**src/rtl/gravity_div_pkg.sv**
```systemverilog
// Shared widths, state encoding and divider step count for the centroid-sum
// handshake between the gravity calculator and the divider responder.
package gravity_div_pkg;

    localparam int SUM_S_WIDTH  = 20;
    localparam int SUM_SX_WIDTH = 28;
    localparam int SUM_SY_WIDTH = 28;

    // Step counter width; the upstream calculator gives up after 4095 cycles.
    localparam int CNT_WIDTH = 12;

    typedef enum logic [1:0] {
        ST_IDLE = 2'd0,
        ST_DIV  = 2'd1,
        ST_DONE = 2'd2
    } state_e;

    function automatic int div_steps(input int sx_w, input int sy_w, input int frac_bits);
        return ((sx_w > sy_w) ? sx_w : sy_w) + frac_bits;
    endfunction

endpackage

```
**src/rtl/gravity_div_unit.sv**
```systemverilog
// Serial restoring divider: one quotient bit per step, MSB first.
// quot_o already includes the bit produced by the current step.
module gravity_div_unit #(
    parameter int DVD_W = 32,
    parameter int DVS_W = 20
) (
    input  logic             CCLK,
    input  logic             RST_N,
    input  logic             load_i,
    input  logic             step_i,
    input  logic [DVD_W-1:0] dividend_i,
    input  logic [DVS_W-1:0] divisor_i,
    output logic [DVD_W-1:0] quot_o,
    output logic [DVS_W:0]   rem_o
);

    logic [DVD_W-1:0] dvd_q, dvd_d;
    logic [DVD_W-1:0] quo_q, quo_d;
    logic [DVS_W-1:0] dvs_q, dvs_d;
    logic [DVS_W:0]   rem_q, rem_d;
    logic [DVS_W:0]   rem_shift;
    logic [DVD_W-1:0] quo_step;
    logic             fits;

    // NOTE: every variable gets a default at the top of always_comb so no path leaves it unassigned (no latch).
    always_comb begin
        dvd_d     = dvd_q;
        quo_d     = quo_q;
        dvs_d     = dvs_q;
        rem_d     = rem_q;
        // The remainder stays below the divisor, so its top bit is free to shift out.
        rem_shift = {rem_q[DVS_W-1:0], dvd_q[DVD_W-1]};
        fits      = (rem_shift >= {1'b0, dvs_q});
        quo_step  = {quo_q[DVD_W-2:0], fits};

        if (load_i) begin
            dvd_d = dividend_i;
            dvs_d = divisor_i;
            rem_d = '0;
            quo_d = '0;
        end else if (step_i) begin
            dvd_d = dvd_q << 1;
            rem_d = fits ? (rem_shift - {1'b0, dvs_q}) : rem_shift;
            quo_d = quo_step;
        end
    end

    // NOTE: sequential state uses non-blocking assignments only, so every flop samples pre-edge values.
    always_ff @(posedge CCLK or negedge RST_N) begin
        if (!RST_N) begin
            dvd_q <= '0;
            quo_q <= '0;
            dvs_q <= '0;
            rem_q <= '0;
        end else begin
            dvd_q <= dvd_d;
            quo_q <= quo_d;
            dvs_q <= dvs_d;
            rem_q <= rem_d;
        end
    end

    assign quot_o = quo_step;
    assign rem_o  = rem_q;

endmodule

```
**src/rtl/gravity_div_responder.sv**
```systemverilog
// Responder end of the centroid-sum handshake: on a start rising edge it divides
// SX/S and SY/S in fixed point, holding BUSY for a fixed DIV_STEPS cycles.
module gravity_div_responder
    import gravity_div_pkg::*;
#(
    parameter int ADDR_WIDTH   = 11,
    parameter int FRAC_BITS    = 4,
    parameter int SUM_S_WIDTH  = gravity_div_pkg::SUM_S_WIDTH,
    parameter int SUM_SX_WIDTH = gravity_div_pkg::SUM_SX_WIDTH,
    parameter int SUM_SY_WIDTH = gravity_div_pkg::SUM_SY_WIDTH
) (
    input  logic                            CCLK,
    input  logic                            RST_N,
    input  logic                            iSTART_TRIG,
    input  logic [SUM_S_WIDTH-1:0]          iSUM_S,
    input  logic [SUM_SX_WIDTH-1:0]         iSUM_SX,
    input  logic [SUM_SY_WIDTH-1:0]         iSUM_SY,
    output logic                            oBUSY,
    output logic                            oVALID,
    output logic [ADDR_WIDTH+FRAC_BITS-1:0] oGRAV_X,
    output logic [ADDR_WIDTH+FRAC_BITS-1:0] oGRAV_Y,
    output logic                            oDIV_ZERO,
    output logic                            oSAT,
    output logic [1:0]                      oSTATE
);

    localparam int DIV_STEPS = div_steps(SUM_SX_WIDTH, SUM_SY_WIDTH, FRAC_BITS);
    localparam int OUT_W     = ADDR_WIDTH + FRAC_BITS;

    state_e                 state_q, state_d;
    logic                   trig_q;
    logic [CNT_WIDTH-1:0]   cnt_q, cnt_d;
    logic                   busy_q, busy_d;
    logic                   valid_q, valid_d;
    logic                   div_zero_q, div_zero_d;
    logic                   sat_q, sat_d;
    logic                   s_zero_q, s_zero_d;
    logic [OUT_W-1:0]       grav_x_q, grav_x_d;
    logic [OUT_W-1:0]       grav_y_q, grav_y_d;
    logic                   rise, div_load, div_step, x_sat, y_sat;
    logic [DIV_STEPS-1:0]   quot_x, quot_y;
    logic [SUM_S_WIDTH:0]   rem_x, rem_y;
    logic                   unused_rem;

    gravity_div_unit #(.DVD_W(DIV_STEPS), .DVS_W(SUM_S_WIDTH)) u_div_x (
        .CCLK       (CCLK),
        .RST_N      (RST_N),
        .load_i     (div_load),
        .step_i     (div_step),
        .dividend_i (DIV_STEPS'({iSUM_SX, FRAC_BITS'(0)})),
        .divisor_i  (iSUM_S),
        .quot_o     (quot_x),
        .rem_o      (rem_x)
    );

    gravity_div_unit #(.DVD_W(DIV_STEPS), .DVS_W(SUM_S_WIDTH)) u_div_y (
        .CCLK       (CCLK),
        .RST_N      (RST_N),
        .load_i     (div_load),
        .step_i     (div_step),
        .dividend_i (DIV_STEPS'({iSUM_SY, FRAC_BITS'(0)})),
        .divisor_i  (iSUM_S),
        .quot_o     (quot_y),
        .rem_o      (rem_y)
    );

    assign unused_rem = ^{rem_x, rem_y};
    assign rise       = iSTART_TRIG & ~trig_q;
    assign x_sat      = |quot_x[DIV_STEPS-1:OUT_W];
    assign y_sat      = |quot_y[DIV_STEPS-1:OUT_W];

    always_comb begin
        state_d    = state_q;
        cnt_d      = cnt_q;
        busy_d     = busy_q;
        valid_d    = 1'b0;
        div_zero_d = div_zero_q;
        sat_d      = sat_q;
        s_zero_d   = s_zero_q;
        grav_x_d   = grav_x_q;
        grav_y_d   = grav_y_q;
        div_load   = 1'b0;
        div_step   = 1'b0;

        case (state_q)
            ST_IDLE: begin
                if (rise) begin
                    div_load = 1'b1;
                    s_zero_d = (iSUM_S == '0);
                    cnt_d    = CNT_WIDTH'(DIV_STEPS - 1);
                    busy_d   = 1'b1;
                    state_d  = ST_DIV;
                end
            end
            ST_DIV: begin
                div_step = 1'b1;
                if (cnt_q == '0) begin
                    // Results are taken from the final step's quotient so VALID lines up with BUSY falling.
                    state_d    = ST_DONE;
                    busy_d     = 1'b0;
                    valid_d    = 1'b1;
                    div_zero_d = s_zero_q;
                    sat_d      = ~s_zero_q & (x_sat | y_sat);
                    grav_x_d   = s_zero_q ? '0 : (x_sat ? '1 : quot_x[OUT_W-1:0]);
                    grav_y_d   = s_zero_q ? '0 : (y_sat ? '1 : quot_y[OUT_W-1:0]);
                end else begin
                    cnt_d = cnt_q - 1'b1;
                end
            end
            ST_DONE: state_d = ST_IDLE;
            default: state_d = ST_IDLE;
        endcase
    end

    always_ff @(posedge CCLK or negedge RST_N) begin
        if (!RST_N) begin
            state_q    <= ST_IDLE;
            trig_q     <= 1'b0;
            cnt_q      <= '0;
            busy_q     <= 1'b0;
            valid_q    <= 1'b0;
            div_zero_q <= 1'b0;
            sat_q      <= 1'b0;
            s_zero_q   <= 1'b0;
            grav_x_q   <= '0;
            grav_y_q   <= '0;
        end else begin
            state_q    <= state_d;
            trig_q     <= iSTART_TRIG;
            cnt_q      <= cnt_d;
            busy_q     <= busy_d;
            valid_q    <= valid_d;
            div_zero_q <= div_zero_d;
            sat_q      <= sat_d;
            s_zero_q   <= s_zero_d;
            grav_x_q   <= grav_x_d;
            grav_y_q   <= grav_y_d;
        end
    end

    assign oBUSY     = busy_q;
    assign oVALID    = valid_q;
    assign oGRAV_X   = grav_x_q;
    assign oGRAV_Y   = grav_y_q;
    assign oDIV_ZERO = div_zero_q;
    assign oSAT      = sat_q;
    assign oSTATE    = state_q;

endmodule

```
**config.mk**
```make
export PLATFORM = asap7
export DESIGN_NAME = gravity_div_responder
export DESIGN_NICKNAME = d
export VERILOG_FILES = /design/src/rtl/gravity_div_pkg.sv /design/src/rtl/gravity_div_unit.sv /design/src/rtl/gravity_div_responder.sv
export SDC_FILE = /design/constraint.sdc
export NUM_CORES = 1
export LEC_CHECK = 0
export ABC_CLOCK_PERIOD_IN_PS = 305
export BUFFER_PORTS_ARGS = -buffer_cell BUFx2_ASAP7_75t_R
export CAP_MARGIN = 15
export CELL_PAD_IN_SITES_DETAIL_PLACEMENT = 1
export CELL_PAD_IN_SITES_GLOBAL_PLACEMENT = 1
export CORE_MARGIN = 2
export CORE_UTILIZATION = 45
export CORNER = BC
export CTS_CLUSTER_DIAMETER = 10
export DETAILED_ROUTE_END_ITERATION = 16
export GPL_TIMING_DRIVEN = 0
export MAX_ROUTING_LAYER = M5
export PLACE_DENSITY = 0.78
export SYNTH_ARGS = -nofsm -noshare
export SYNTH_HDL_FRONTEND = slang
export SYNTH_SLANG_ARGS = --single-unit
```
**constraint.sdc**
```tcl
# times in ps, capacitances in fF
create_clock -name CCLK -period 305 [get_ports CCLK]
set_clock_uncertainty 10 [all_clocks]
set_input_delay 0 -clock CCLK [delete_from_list [all_inputs] [get_ports CCLK]]
set_output_delay 0 -clock CCLK [all_outputs]
set_load 3 [all_outputs]
```
# Yosys cells after proc, flatten, opt, wreduce, memory -nomap -nowiden
# Index checks and enable logic that the tools add are counted.
# word_totals
wordCells	75
ff_bits	236
inputBits	79
output_inout_bits	36
# classes
muxes	32
n_eq_ne	4
order_cmp	2
n_reduce_logical	12
addsub	3
n_bitwise	5
# ops
operator	count
$mux W32	4
$mux W31	4
$mux W20	6
$mux W15	4
$ge A21 B20 Y1	2
$sub A20 B20 Y20	2
$reduce_or A17 Y1	2
$mux W12	2
$pmux W12 S2	1
$logic_not A20 Y1	1
$logic_not A12 Y1	1
$sub A12 B1 Y12 const B	1
$mux W1	7
$ne A2 B2 Y1 const B	3
$reduce_and A2 Y1	3
$reduce_and A3 Y1	2
$mux W2	2
$pmux W2 S2	1
$reduce_bool A2 Y1	2
$and A1 B1 Y1	2
$eq A2 B1 Y1 const B	1
$logic_not A2 Y1	1
$not A1 Y1	2
$pmux W1 S2	1
$or A1 B1 Y1	1

# Logic depth before layout (Yosys ltp)
# Gate-level depths: netlist of run 1.
# logic_depth
depth_word	5
mapped_depth	12
ltp_nobuf	12

# Hierarchy
# A second synthesis of run 1 with hierarchy kept.
# hier_totals
cells_unflattened	1543
area_unflattened_um2	219.196
# by_module_without_submodules
mod	area_each_um2	seq_area_each_um2	n_inst	cells_per_inst
gravity_div_unit	91.592	39.424	2	650
gravity_div_responder	36.013	18.954	1	243

# Worst setup path before layout of run 1
# Ideal clock, no wire load.
# synth_timing
kind	reg2reg
from	reg u_div_x.dvs_q[0]
to	reg u_div_x.rem_q[12], in the netlist u_div_x.rem_o[12]
required_time_ps	289.3
path_stages_with_launch	13
setup_slack_ps	-11.8
arrival_ps	301.1
period_less_slack_ps	316.8
setup_ps	5.7
path_cell_list	DFFASRHQNx1 INVx1 NAND2x1 FAx1 INVx1 MAJx2 AO221x1 AO221x1 AND3x1 AO21x1 XNOR2x2 OR3x1 AO32x1
# synth_via
elab_chain_len	4
# synth_lines
element	line	source
start: declaration	gravity_div_unit.sv:19	logic [DVS_W-1:0] dvs_q, dvs_d;
start signal: assignment	gravity_div_unit.sv:58	dvs_q <= dvs_d;
$sub A20 B20 Y20 / $ge A21 B20 Y1 (equally long branches)	gravity_div_unit.sv:43, gravity_div_unit.sv:33	
$mux W20 *	gravity_div_unit.sv:43	rem_d = fits ? (rem_shift - {1'b0, dvs_q}) : rem_shift;
$mux W20 *	gravity_div_unit.sv:41	end else if (step_i) begin
$mux W20 *	gravity_div_unit.sv:36	if (load_i) begin
end signal: assignment	gravity_div_unit.sv:59	rem_q <= rem_d;
end: declaration	gravity_div_unit.sv:20	logic [DVS_W:0] rem_q, rem_d;
# Every way passes the cells marked *; elsewhere a longest branch is shown, timed or not. The select of a mux whose other input is x is not followed.
# A chain may end at the register's enable or synchronous reset.

==> results of run 1 <==
[metal layers]
layer | part of all wire | wire, um
M3 | 0.53 | 4230
M5 | 0.057 | 458
M2 | 0.29 | 2360
M6 | 0 | 0
M7 | 0 | 0
M4 | 0.12 | 989
[critical path, delay by kind of cell, from the launching register on]
kind / cells / cell delay [ps]
AO/OA/AOI/OAI: 3 / 71
XOR/XNOR: 1 / 27
adder cells (fa/ha/maj): 2 / 41
buffers and inverters: 2 / 31
flip-flops: 1 / 48
AND/OR/NAND/NOR: 4 / 85
[state kept, by name (all words and copies together) (netlist names)]
register and flops:
u_div_y.dvd_q 28, s_zero_q 1, oDIV_ZERO 1, oBUSY 1, u_div_y.rem_o 20, oGRAV_X 15
oSAT 1, u_div_x.rem_o 20, u_div_x.dvd_q 28, u_div_x.quo_q 31, u_div_x.dvs_q 20, oSTATE 2
trig_q 1, oVALID 1, u_div_y.quo_q 31, cnt_q 12, oGRAV_Y 15
[cell families (layout without fill, tap and decap cells)]
logic type | count (synthesis) | in the layout | synth area share
compound gates | 473 | 473 | 0.257
simple gates | 362 | 362 | 0.163
buf+inv | 310 | 1021 | 0.0868
flops | 228 | 228 | 0.430
xor+xnor | 53 | 53 | 0.0426
fa+ha+maj | 30 | 30 | 0.0203
other cells | 1 | 228 | 0.000218
[how the worst max path moves through the flow]
stage,start,slack [ps],to
after floorplan,u_div_x.dvs_q[0],0.1,u_div_x.rem_o[10]
after global placement,RST_N,-23,u_div_y.dvd_q[16]
after detailed placement,u_div_x.dvs_q[0],-24,u_div_x.rem_o[12]
after CTS,u_div_x.dvs_q[0],-3,u_div_y.rem_o[10]
after global routing,u_div_y.dvd_q[31],-26,u_div_y.rem_o[10]
final,u_div_x.dvs_q[0],-22,u_div_y.rem_o[10]
[layout by cell type, fill, tap and decap left out, types with 16 or more instances in the layout]
cell,count
OR3x1,118
AND2x2,57
MAJx2,28
OA21x2,29
AND3x1,48
AND4x1,17
TIEHIx1,228
BUFx2,686
BUFx6f,19
AO21x1,143
XNOR2x2,45
NOR2x1,16
INVx1,196
AO32x1,91
BUFx3,68
OAI21x1,98
DFFASRHQNx1,228
OA211x2,62
NAND2x1,67
BUFx8,29
[cell type report]
cell class              count  area share
well taps                 154      0.0164
flip-flops and latches    228       0.315
clock inverters             2     0.00165
inverters                 203      0.0329
tie cells                 228      0.0364
multi-input cells         918       0.356
repair buffers            661       0.183
clock buffers              48      0.0256
plain buffers             107      0.0328
[report_power, final]
group / internal (mW) / switching, mW
Sequential: 0.624 / 0.000142
Combinational: 0.0905 / 0.0958
Clock: 0.581 / 0.461
Total: 1.30 / 0.557
[stage by stage]
stage / cell area (sq um) / hold slack, ps / TNS, ps / std cells / util
2_1_floorplan: 211 / -26.9 / 0 / 1684 / -
3_5_place_dp: 225 / -6.17 / -1088 / 1954 / 0.513
3_3_place_gp: 224 / -6.37 / -2867 / 1952 / 0.511
5_1_grt: 274 / -0.436 / -388 / 2549 / 0.626
4_1_cts: 265 / -22.0 / -7.54 / 2440 / 0.604
6_report: 274 / -4.92 / -313 / 2549 / 0.626
[timing repair]
action,CTS,global route
pin swaps,18,33
gates resized for setup,14,33
hold buffers,407,65
hold endpoints to repair,230,37
cloned,1,5
setup endpoints to repair,70,67
setup buffers,28,39
==> metrics.yaml, run 1 <==
yosys:
  avgSynthCellArea_sq_um: 0.138
  synth_common_cells: "DFFASRHQNx1 (228), INVx1 (199), AO21x1 (149)"
  ys_async_sr_fraction: 1.00
  yosys.area.top_type: "DFFASRHQNx1"
  syn_inst: 1457
  synth.area.top_cells: "DFFASRHQNx1 (43%), AO21x1 (6.5%), OAI21x1 (5.7%)"
  synth-seq-cells: 228
  yosysMostFrequentCell: "DFFASRHQNx1"
  synth-seq-area-share: 0.430
  ys.warnings.count: 1
  synth_area_sq_um: 201
  ys.flop_type: "DFFASRHQNx1"
  synth.distinct_cells: 40
  synthDominantCellAreaShare: 0.430
floorplanning:
  dieArea_sq_um: 632
  placementRows: 77
  coreArea_sq_um: 438
  num_io_pins: 115
  fp.dieH_um: 25.1
  start_util: 0.459
  dieWidth_um: 25.1
critical_path:
  worstReg2RegStart: "u_div_x.dvs_q[0]"
  crit_arrival_ps: 390
  r2r-end: "u_div_y.rem_o[10]"
  r2r_setup_slack_ps: -22
  critPathCaptureType: "flip-flop"
  cpMostUsedCell: "OR3x1"
  max_stage_delay_ps: 48
  critical_path.max_fanout: 4
  startpoint_type: "flip-flop"
  crit_type: "reg2reg"
  cpMaxStageDelayCell: "DFFASRHQNx1"
  path_cells: "INVx2 > NAND2x2 > FAx1 > INVx1 > MAJx2 > AO221x2 > AO221x1 > AND5x1 > OR3x1 > XNOR2x2 > OR3x1 > AO32x1"
  rr_worst_depth: 12
  crit_required_ps: 368
status:
  status: "complete, but fails checks"
  failed_checks: "hold timing, setup timing"
final_layout:
  seq_area_sq_um: 86.4
  diodes: 0
  fin_nets: 2456
  fillerInstances: 3474
  drive_gt1_frac: 0.451
  multi_input_area_sq_um: 97.5
  syn_to_final_growth_pct: 36.3
detailed_routing:
  ant_nets: 0
  via_count: 20344
  drtIter0Drc: 569
  first_pass_iters: 4
  routedWlPerCell_um: 3.15
  wl_um: 8040
  viasPerCell: 7.98
  drc: 0
hold_path:
  min_path_type: "in2async"
cts:
  cts_max_level: 1
  cts_tree: "done"
  root_buffer: "BUFx4"
  cts_buffers: 28
  cts.clk_slew.worst_paths_ps: 14
  clockBufferDepth: 3
  cts.sinks: 228
  clk_latency_ps: 83
sta:
  period_share: 1.07
  rsz0062_at_grt: "yes"
  tightest_slew_ps: 260
  finalSetupViolations: 62
  max_freq_mhz: 3060
  fin_ws_ps: -21.8
  finalMaxSlewViolations: 0
  hold_viol_final: 7
  min_period_ps: 327
  finalHoldWorstSlack_ps: -4.92
  slew_headroom: 0.186
global_routing:
  grt_pass1_wl_um: 10500
  m3_usage: 0.292
  first_global_vias: 17493
  grtUsageTotal: 0.169
  gr-usage-m4: 0.0242
  grt_max_degree: 85
  grt_overflow_total: 0
  grt-busiest-layer: "M3"
  m2_usage: 0.269
power_and_ir_drop:
  worst_ir_drop_vdd_mv: 4.03
  power_mw: 1.85
  leakagePower_nw: 176
  power_density_nw_per_um2: 6760
placed_design:
  numPortBuffers: 114
  globalplace.congestion: 0.679
  place_ws_ps: -23.9
  post-dp-hpwl_um: 3900
run:
  cap_violations: 0
Note: power is estimated with default switching activity, not from simulation.
==> inputs of run 2 (changes only) <==
--- a/config.mk
+++ b/config.mk
@@ -6,18 +6,18 @@
 export NUM_CORES = 1
 export LEC_CHECK = 0
 export ABC_CLOCK_PERIOD_IN_PS = 305
-export BUFFER_PORTS_ARGS = -buffer_cell BUFx2_ASAP7_75t_R
 export CAP_MARGIN = 15
 export CELL_PAD_IN_SITES_DETAIL_PLACEMENT = 1
 export CELL_PAD_IN_SITES_GLOBAL_PLACEMENT = 1
 export CORE_MARGIN = 2
-export CORE_UTILIZATION = 45
+export CORE_UTILIZATION = 40
 export CORNER = BC
 export CTS_CLUSTER_DIAMETER = 10
 export DETAILED_ROUTE_END_ITERATION = 16
+export DONT_BUFFER_PORTS = 1
 export GPL_TIMING_DRIVEN = 0
 export MAX_ROUTING_LAYER = M5
-export PLACE_DENSITY = 0.78
+export PLACE_DENSITY = 0.68
 export SYNTH_ARGS = -nofsm -noshare
 export SYNTH_HDL_FRONTEND = slang
 export SYNTH_SLANG_ARGS = --single-unit
==> metrics.yaml, run 2 (synthesized netlist as in run 1, its figures left out) <==
status:
  status: "complete, but fails checks"
  failed_checks: "setup timing"
sta:
  finalMaxSlewViolations: 0  # unchanged
  setup_tns_ps: -226  # +87.1 ps
  hold_viol_final: 0  # -7
  max_freq_mhz: 3050  # -0.27%
  finalHoldWorstSlack_ps: 1.62  # +6.54 ps
  slew_headroom: 0.255  # +0.0683
  min_period_ps: 328  # +0.871 ps
  period_share: 1.07  # +0.00286
  fin_ws_ps: -22.7  # -0.871 ps
  rsz0062_at_grt: "yes"
  finalSetupViolations: 35  # -44%
  tightest_slew_ps: 239  # -21.9 ps
detailed_routing:
  via_count: 18926  # -7.0%
  routedWlPerCell_um: 2.94  # -6.7%
  drc: 0  # unchanged
  m4WireLength_um: 781  # -21%
  wl_m3_um: 3800  # -10%
  top_layer: "M5"
  ant_nets: 0  # unchanged
  viasPerCell: 7.67  # -3.9%
  wl_um: 7260  # -9.7%
  drt-m2-wl_um: 2380  # +0.72%
  drtIter0Drc: 566  # -0.53%
  first_pass_iters: 4  # unchanged
critical_path:
  r2r-end: "u_div_x.rem_o[18]"
  critPathCaptureType: "flip-flop"
  max_stage_delay_ps: 51  # +3 ps
  startpoint: "u_div_x.dvs_q[0]"
  path_delay_family: "simple AND/OR/NAND/NOR gates"
  crit_required_ps: 352  # -17 ps
  critical_path.max_fanout: 4  # unchanged
  path_buf_inv: 2  # unchanged
  crit_type: "reg2reg"
  cpMaxStageDelayCell: "DFFASRHQNx1"
  r2r_setup_slack_ps: -23  # about the same
  worstReg2RegStart: "u_div_x.dvs_q[0]"
  startpoint_type: "flip-flop"
  rr_worst_depth: 11  # -1
  crit_arrival_ps: 374  # -16 ps
  path_cells: "INVx2 > NAND2x2 > FAx1 > INVx1 > MAJx2 > AO221x2 > AO221x1 > AND5x1 > OR5x1 > OA211x2 > OR3x1"
cts:
  cts.sinks: 228  # unchanged
  cts_max_level: 1  # unchanged
  clockBufferDepth: 3  # unchanged
  cts_tree: "done"
  root_buffer: "BUFx8"
  cts_buffers: 17  # -39%
  clk_latency_ps: 69  # -14 ps
  cts.clk_slew.worst_paths_ps: 15  # about the same
final_layout:
  fin_nets: 2374  # -3.3%
  syn_to_final_growth_pct: 33.7
  fin_util: 0.543  # -0.0830
  drive_gt1_frac: 0.427  # -0.0243
  reg_top3: "u_div_x.quo_q (31), u_div_y.quo_q (31)"
  seq_area_sq_um: 86.4  # unchanged
  final_cell_mix: "BUFx2 (597), DFFASRHQNx1 (228), TIEHIx1 (228)"
  final_common_cell: "BUFx2"
  diodes: 0  # unchanged
  multi_input_area_sq_um: 97.4  # -0.16%
  fillerInstances: 3645  # +4.9%
hold_path:
  holdPathStages: 7
  hold_end: "u_div_x.dvs_q[13]"
  min_path_type: "in2reg"
  hold_start: "iSUM_S[13]"
power_and_ir_drop:
  power_density_nw_per_um2: 6610  # -2.1%
  leakagePower_nw: 176  # +0.32%
  worst_ir_drop_vdd_mv: 4.22  # +4.9%
  power_mw: 1.78  # -4.0%
floorplanning:
  start_util: 0.406  # -0.0530
  placementRows: 82  # +6.5%
  coreArea_sq_um: 495  # +13%
  dieWidth_um: 26.4  # +5.1%
  fp.dieH_um: 26.4  # +5.1%
  num_io_pins: 115  # unchanged
  dieArea_sq_um: 698  # +10%
global_routing:
  grt_max_degree: 110  # +29%
  grt_overflow_total: 0  # unchanged
  grt_pass1_wl_um: 9550  # -9.0%
  first_global_vias: 16195  # -7.4%
  grtUsageTotal: 0.140  # -0.0290
placed_design:
  post-dp-hpwl_um: 3890  # -0.29%
  globalplace.congestion: 0.628  # -7.5%
  place_ws_ps: -28.7  # -4.81 ps
  numPortBuffers: 0  # -100%
run:
  cap_violations: 0  # unchanged
-- run 2: power breakdown --
part,switching (mW),internal [mW],leakage [nW]
sequential,0.0000851,0.623,23.0
clock,0.484,0.534,6.28
combinational,0.0792,0.0579,147
total,0.564,1.21,176
-- run 2: routing by layer --
layer	vias to the layer above	track usage
M1	6547	-
M2	10724	0.237
M3	1452	0.237
M4	203	0.0223
M5	0	0.0216
M6	0	-
M7	-	-
-- run 2: worst min-delay path, stage by stage --
cell and delay [ps]:
BUFx2 10, BUFx2 15, BUFx2 14, AND2x2 13, BUFx2 12, AO21x1 12, BUFx2 12
-- run 2: layout make-up --
class,count,share of cell area
multi-input combinational,918,0.362
sequential,228,0.321
timing repair buffer,591,0.169
tie,228,0.0371
inverter,203,0.0335
buffer,106,0.0333
clock buffer,21,0.0207
tap,164,0.0178
clock inverter,9,0.00521
-- run 2: what timing repair did --
action,4_1_cts,5_1_grt
setup buffers,33,44
pin swaps,15,30
hold buffers,385,125
endpoints found under the setup margin,71,65
cloned,2,3
hold endpoints to repair,317,47
-- run 2: per-stage QoR --
step,std cells,cell area [sq um]
2_1_floorplan,1684,211
3_3_place_gp,1848,216
3_5_place_dp,1848,216
4_1_cts,2298,255
5_1_grt,2468,269
6_report,2468,269
-- run 2: worst max path at each step --
stage                         to  slack [ps]  depth (start not counted)
6_report       u_div_x.rem_o[18]         -23                         11
5_1_grt        u_div_x.rem_o[18]         -27                         11
4_1_cts        u_div_y.rem_o[10]         -11                         11
3_5_place_dp   u_div_x.rem_o[13]         -29                         10
3_3_place_gp   u_div_x.rem_o[13]         -25                         10
2_1_floorplan  u_div_x.rem_o[10]         0.1                         12
==> inputs of run 3 (changes only) <==
--- a/config.mk
+++ b/config.mk
@@ -9,6 +9,7 @@
 export CAP_MARGIN = 15
 export CELL_PAD_IN_SITES_DETAIL_PLACEMENT = 1
 export CELL_PAD_IN_SITES_GLOBAL_PLACEMENT = 1
+export CORE_ASPECT_RATIO = 0.5
 export CORE_MARGIN = 2
 export CORE_UTILIZATION = 40
 export CORNER = BC
==> metrics.yaml, run 3 (synthesized netlist as in run 1, its figures left out) <==
critical_path:
  critPathCaptureType: "flip-flop"
  cpMaxStageDelayCell: "DFFASRHQNx1"
  max_stage_delay_ps: 44  # -7 ps
  crit_type: "reg2reg"
  startpoint: "u_div_y.dvd_q[31]"
  startpoint_type: "flip-flop"
  path_cells: "BUFx6f > NAND2x2 > FAx1 > INVx1 > MAJx2 > AO221x1 > AO221x1 > AND5x1 > OR3x1 > XNOR2x2 > OR3x1 > AO32x1"
  worstReg2RegStart: "u_div_y.dvd_q[31]"
  crit_arrival_ps: 361  # -14 ps
  critical_path.max_fanout: 5  # +1
  crit_required_ps: 353  # about the same
detailed_routing:
  wl_um: 6920  # -4.8%
  via_count: 18558  # -1.9%
  routedWlPerCell_um: 2.88  # -2.1%
  ant_nets: 0  # unchanged
  first_pass_iters: 4  # unchanged
  drc: 0  # unchanged
  drtIter0Drc: 452  # -20%
  viasPerCell: 7.73  # +0.83%
cts:
  root_buffer: "BUFx8"
  cts.sinks: 228  # unchanged
  clockBufferDepth: 3  # unchanged
  cts.clk_slew.worst_paths_ps: 16  # about the same
  cts_tree: "done"
  cts_buffers: 14  # -3
  clk_latency_ps: 69  # about the same
  cts_max_level: 1  # unchanged
final_layout:
  drive_gt1_frac: 0.416  # -0.0114
  fin_util: 0.533  # -0.0107
  final_common_cell: "BUFx2"
  fin_nets: 2327  # -2.0%
  fillerInstances: 3564  # -2.2%
  final_cell_mix: "BUFx2 (568), DFFASRHQNx1 (228), TIEHIx1 (228)"
  final_cells: 2400  # -2.8%
  syn_to_final_growth_pct: 31.2
  diodes: 0  # unchanged
  reg_top3: "u_div_x.quo_q (31), u_div_y.quo_q (31)"
global_routing:
  grtUsageTotal: 0.134  # -0.00527
  m2_usage: 0.218  # -0.0189
  gr-usage-m4: 0.0190  # -0.00323
  grt-busiest-layer: "M3"
  first_global_vias: 16499  # +1.9%
  grt_max_degree: 154  # +40%
  grt_overflow_total: 0  # unchanged
  m3_usage: 0.233  # -0.00383
  grt_pass1_wl_um: 9340  # -2.1%
status:
  status: "complete, but fails checks"
  failed_checks: "slew limit, setup timing"
sta:
  finalSetupViolations: 27  # -23%
  period_share: 1.03  # -0.0490
  hold_viol_final: 0  # unchanged
  finalMaxSlewViolations: 24  # +24
  finalHoldWorstSlack_ps: 2.45  # +0.831 ps
  rsz0062_at_grt: "yes"
  slew_headroom: -0.108  # -0.362
  fin_ws_ps: -7.74  # +14.9 ps
  max_freq_mhz: 3200  # +4.8%
  min_period_ps: 313  # -14.9 ps
  tightest_slew_ps: 354  # +116 ps
floorplanning:
  dieWidth_um: 35.7  # +35%
  num_io_pins: 115  # unchanged
  start_util: 0.406  # -0.000478
  dieArea_sq_um: 709  # +1.6%
  coreArea_sq_um: 496  # +0.12%
  fp.dieH_um: 19.9  # -25%
  placementRows: 58  # -29%
power_and_ir_drop:
  leakagePower_nw: 170  # -3.5%
  worst_ir_drop_vdd_mv: 4.84  # +15%
  power_density_nw_per_um2: 6340  # -4.2%
placed_design:
  post-dp-hpwl_um: 3960  # +1.9%
  numPortBuffers: 0  # unchanged
  globalplace.congestion: 0.660  # +5.0%
  dp_cells: 1830  # -0.97%
run:
  cap_violations: 0  # unchanged
hold_path:
  min_path_type: "in2reg"
  hold_start: "iSUM_S[3]"
run 3: cell count changes in the layout (fill, tap and decap cells not counted), sizes merged:
cell / previous run / this run
CKINVDC: 2 / 3
INV: 210 / 204
BUF: 718 / 673
run 3: final timing paths:
path,cells after the start,end,slack (ps)
max reg2reg,12,u_div_y.rem_o[10],-8
max,12,u_div_y.rem_o[10],-8
min in group asynchronous,7,u_div_y.quo_q[28],4
min reg2reg,1,u_div_x.quo_q[26],25
max in group asynchronous,7,u_div_x.rem_o[8],165
min,7,u_div_x.dvs_q[3],2
run 3: critical path, delay by kind of cell (launching register included):
kind | cells | cell delay (ps)
AO/OA/AOI/OAI | 3 | 68
XOR/XNOR | 1 | 27
adder cells (fa/ha/maj) | 2 | 39
buffers and inverters | 2 | 31
flip-flops | 1 | 44
AND/OR/NAND/NOR | 4 | 81
run 3: final cells by class:
cell class,instances,area (sq um),share of cell area
multi-input combinational,918,97.6,0.370
tie,228,9.97,0.0378
timing repair buffer,546,41.6,0.158
tap,146,4.26,0.0161
buffer,107,8.85,0.0335
inverter,203,9.04,0.0343
clock buffer,20,5.00,0.0190
sequential,228,86.4,0.328
clock inverter,4,1.12,0.00425
run 3: routing by layer:
layer | share of wire | up-vias | wire length (um)
M1 | - | 6450 | -
M2 | 0.32 | 10565 | 2220
M3 | 0.54 | 1326 | 3720
M4 | 0.090 | 217 | 621
M5 | 0.051 | 0 | 355
M6 | 0 | 0 | 0
M7 | 0 | - | 0
run 3: metrics by stage:
stage	power (mW)	TNS, ps	setup WS [ps]	cell area [sq um]
floorplan	0.666	0	0.117	211
global placement	0.667	-1045	-24.3	215
detailed placement	0.667	-1250	-27.2	215
CTS	1.64	-31.0	-7.26	253
global route	1.71	-246	-14.0	264
finish	1.67	-67.2	-7.74	264
run 3: timing repair:
action                     in CTS  in global routing
pin swaps                      19                 32
hold buffers                  380                 99
setup endpoints to repair      72                 64
hold endpoints to repair      313                 40
gates cloned                    1                  5
setup buffers                  35                 26
run 3: where the power goes:
group,switching (mW),internal (mW)
combinational,0.0773,0.0575
clock,0.447,0.469
sequential,0.000120,0.623
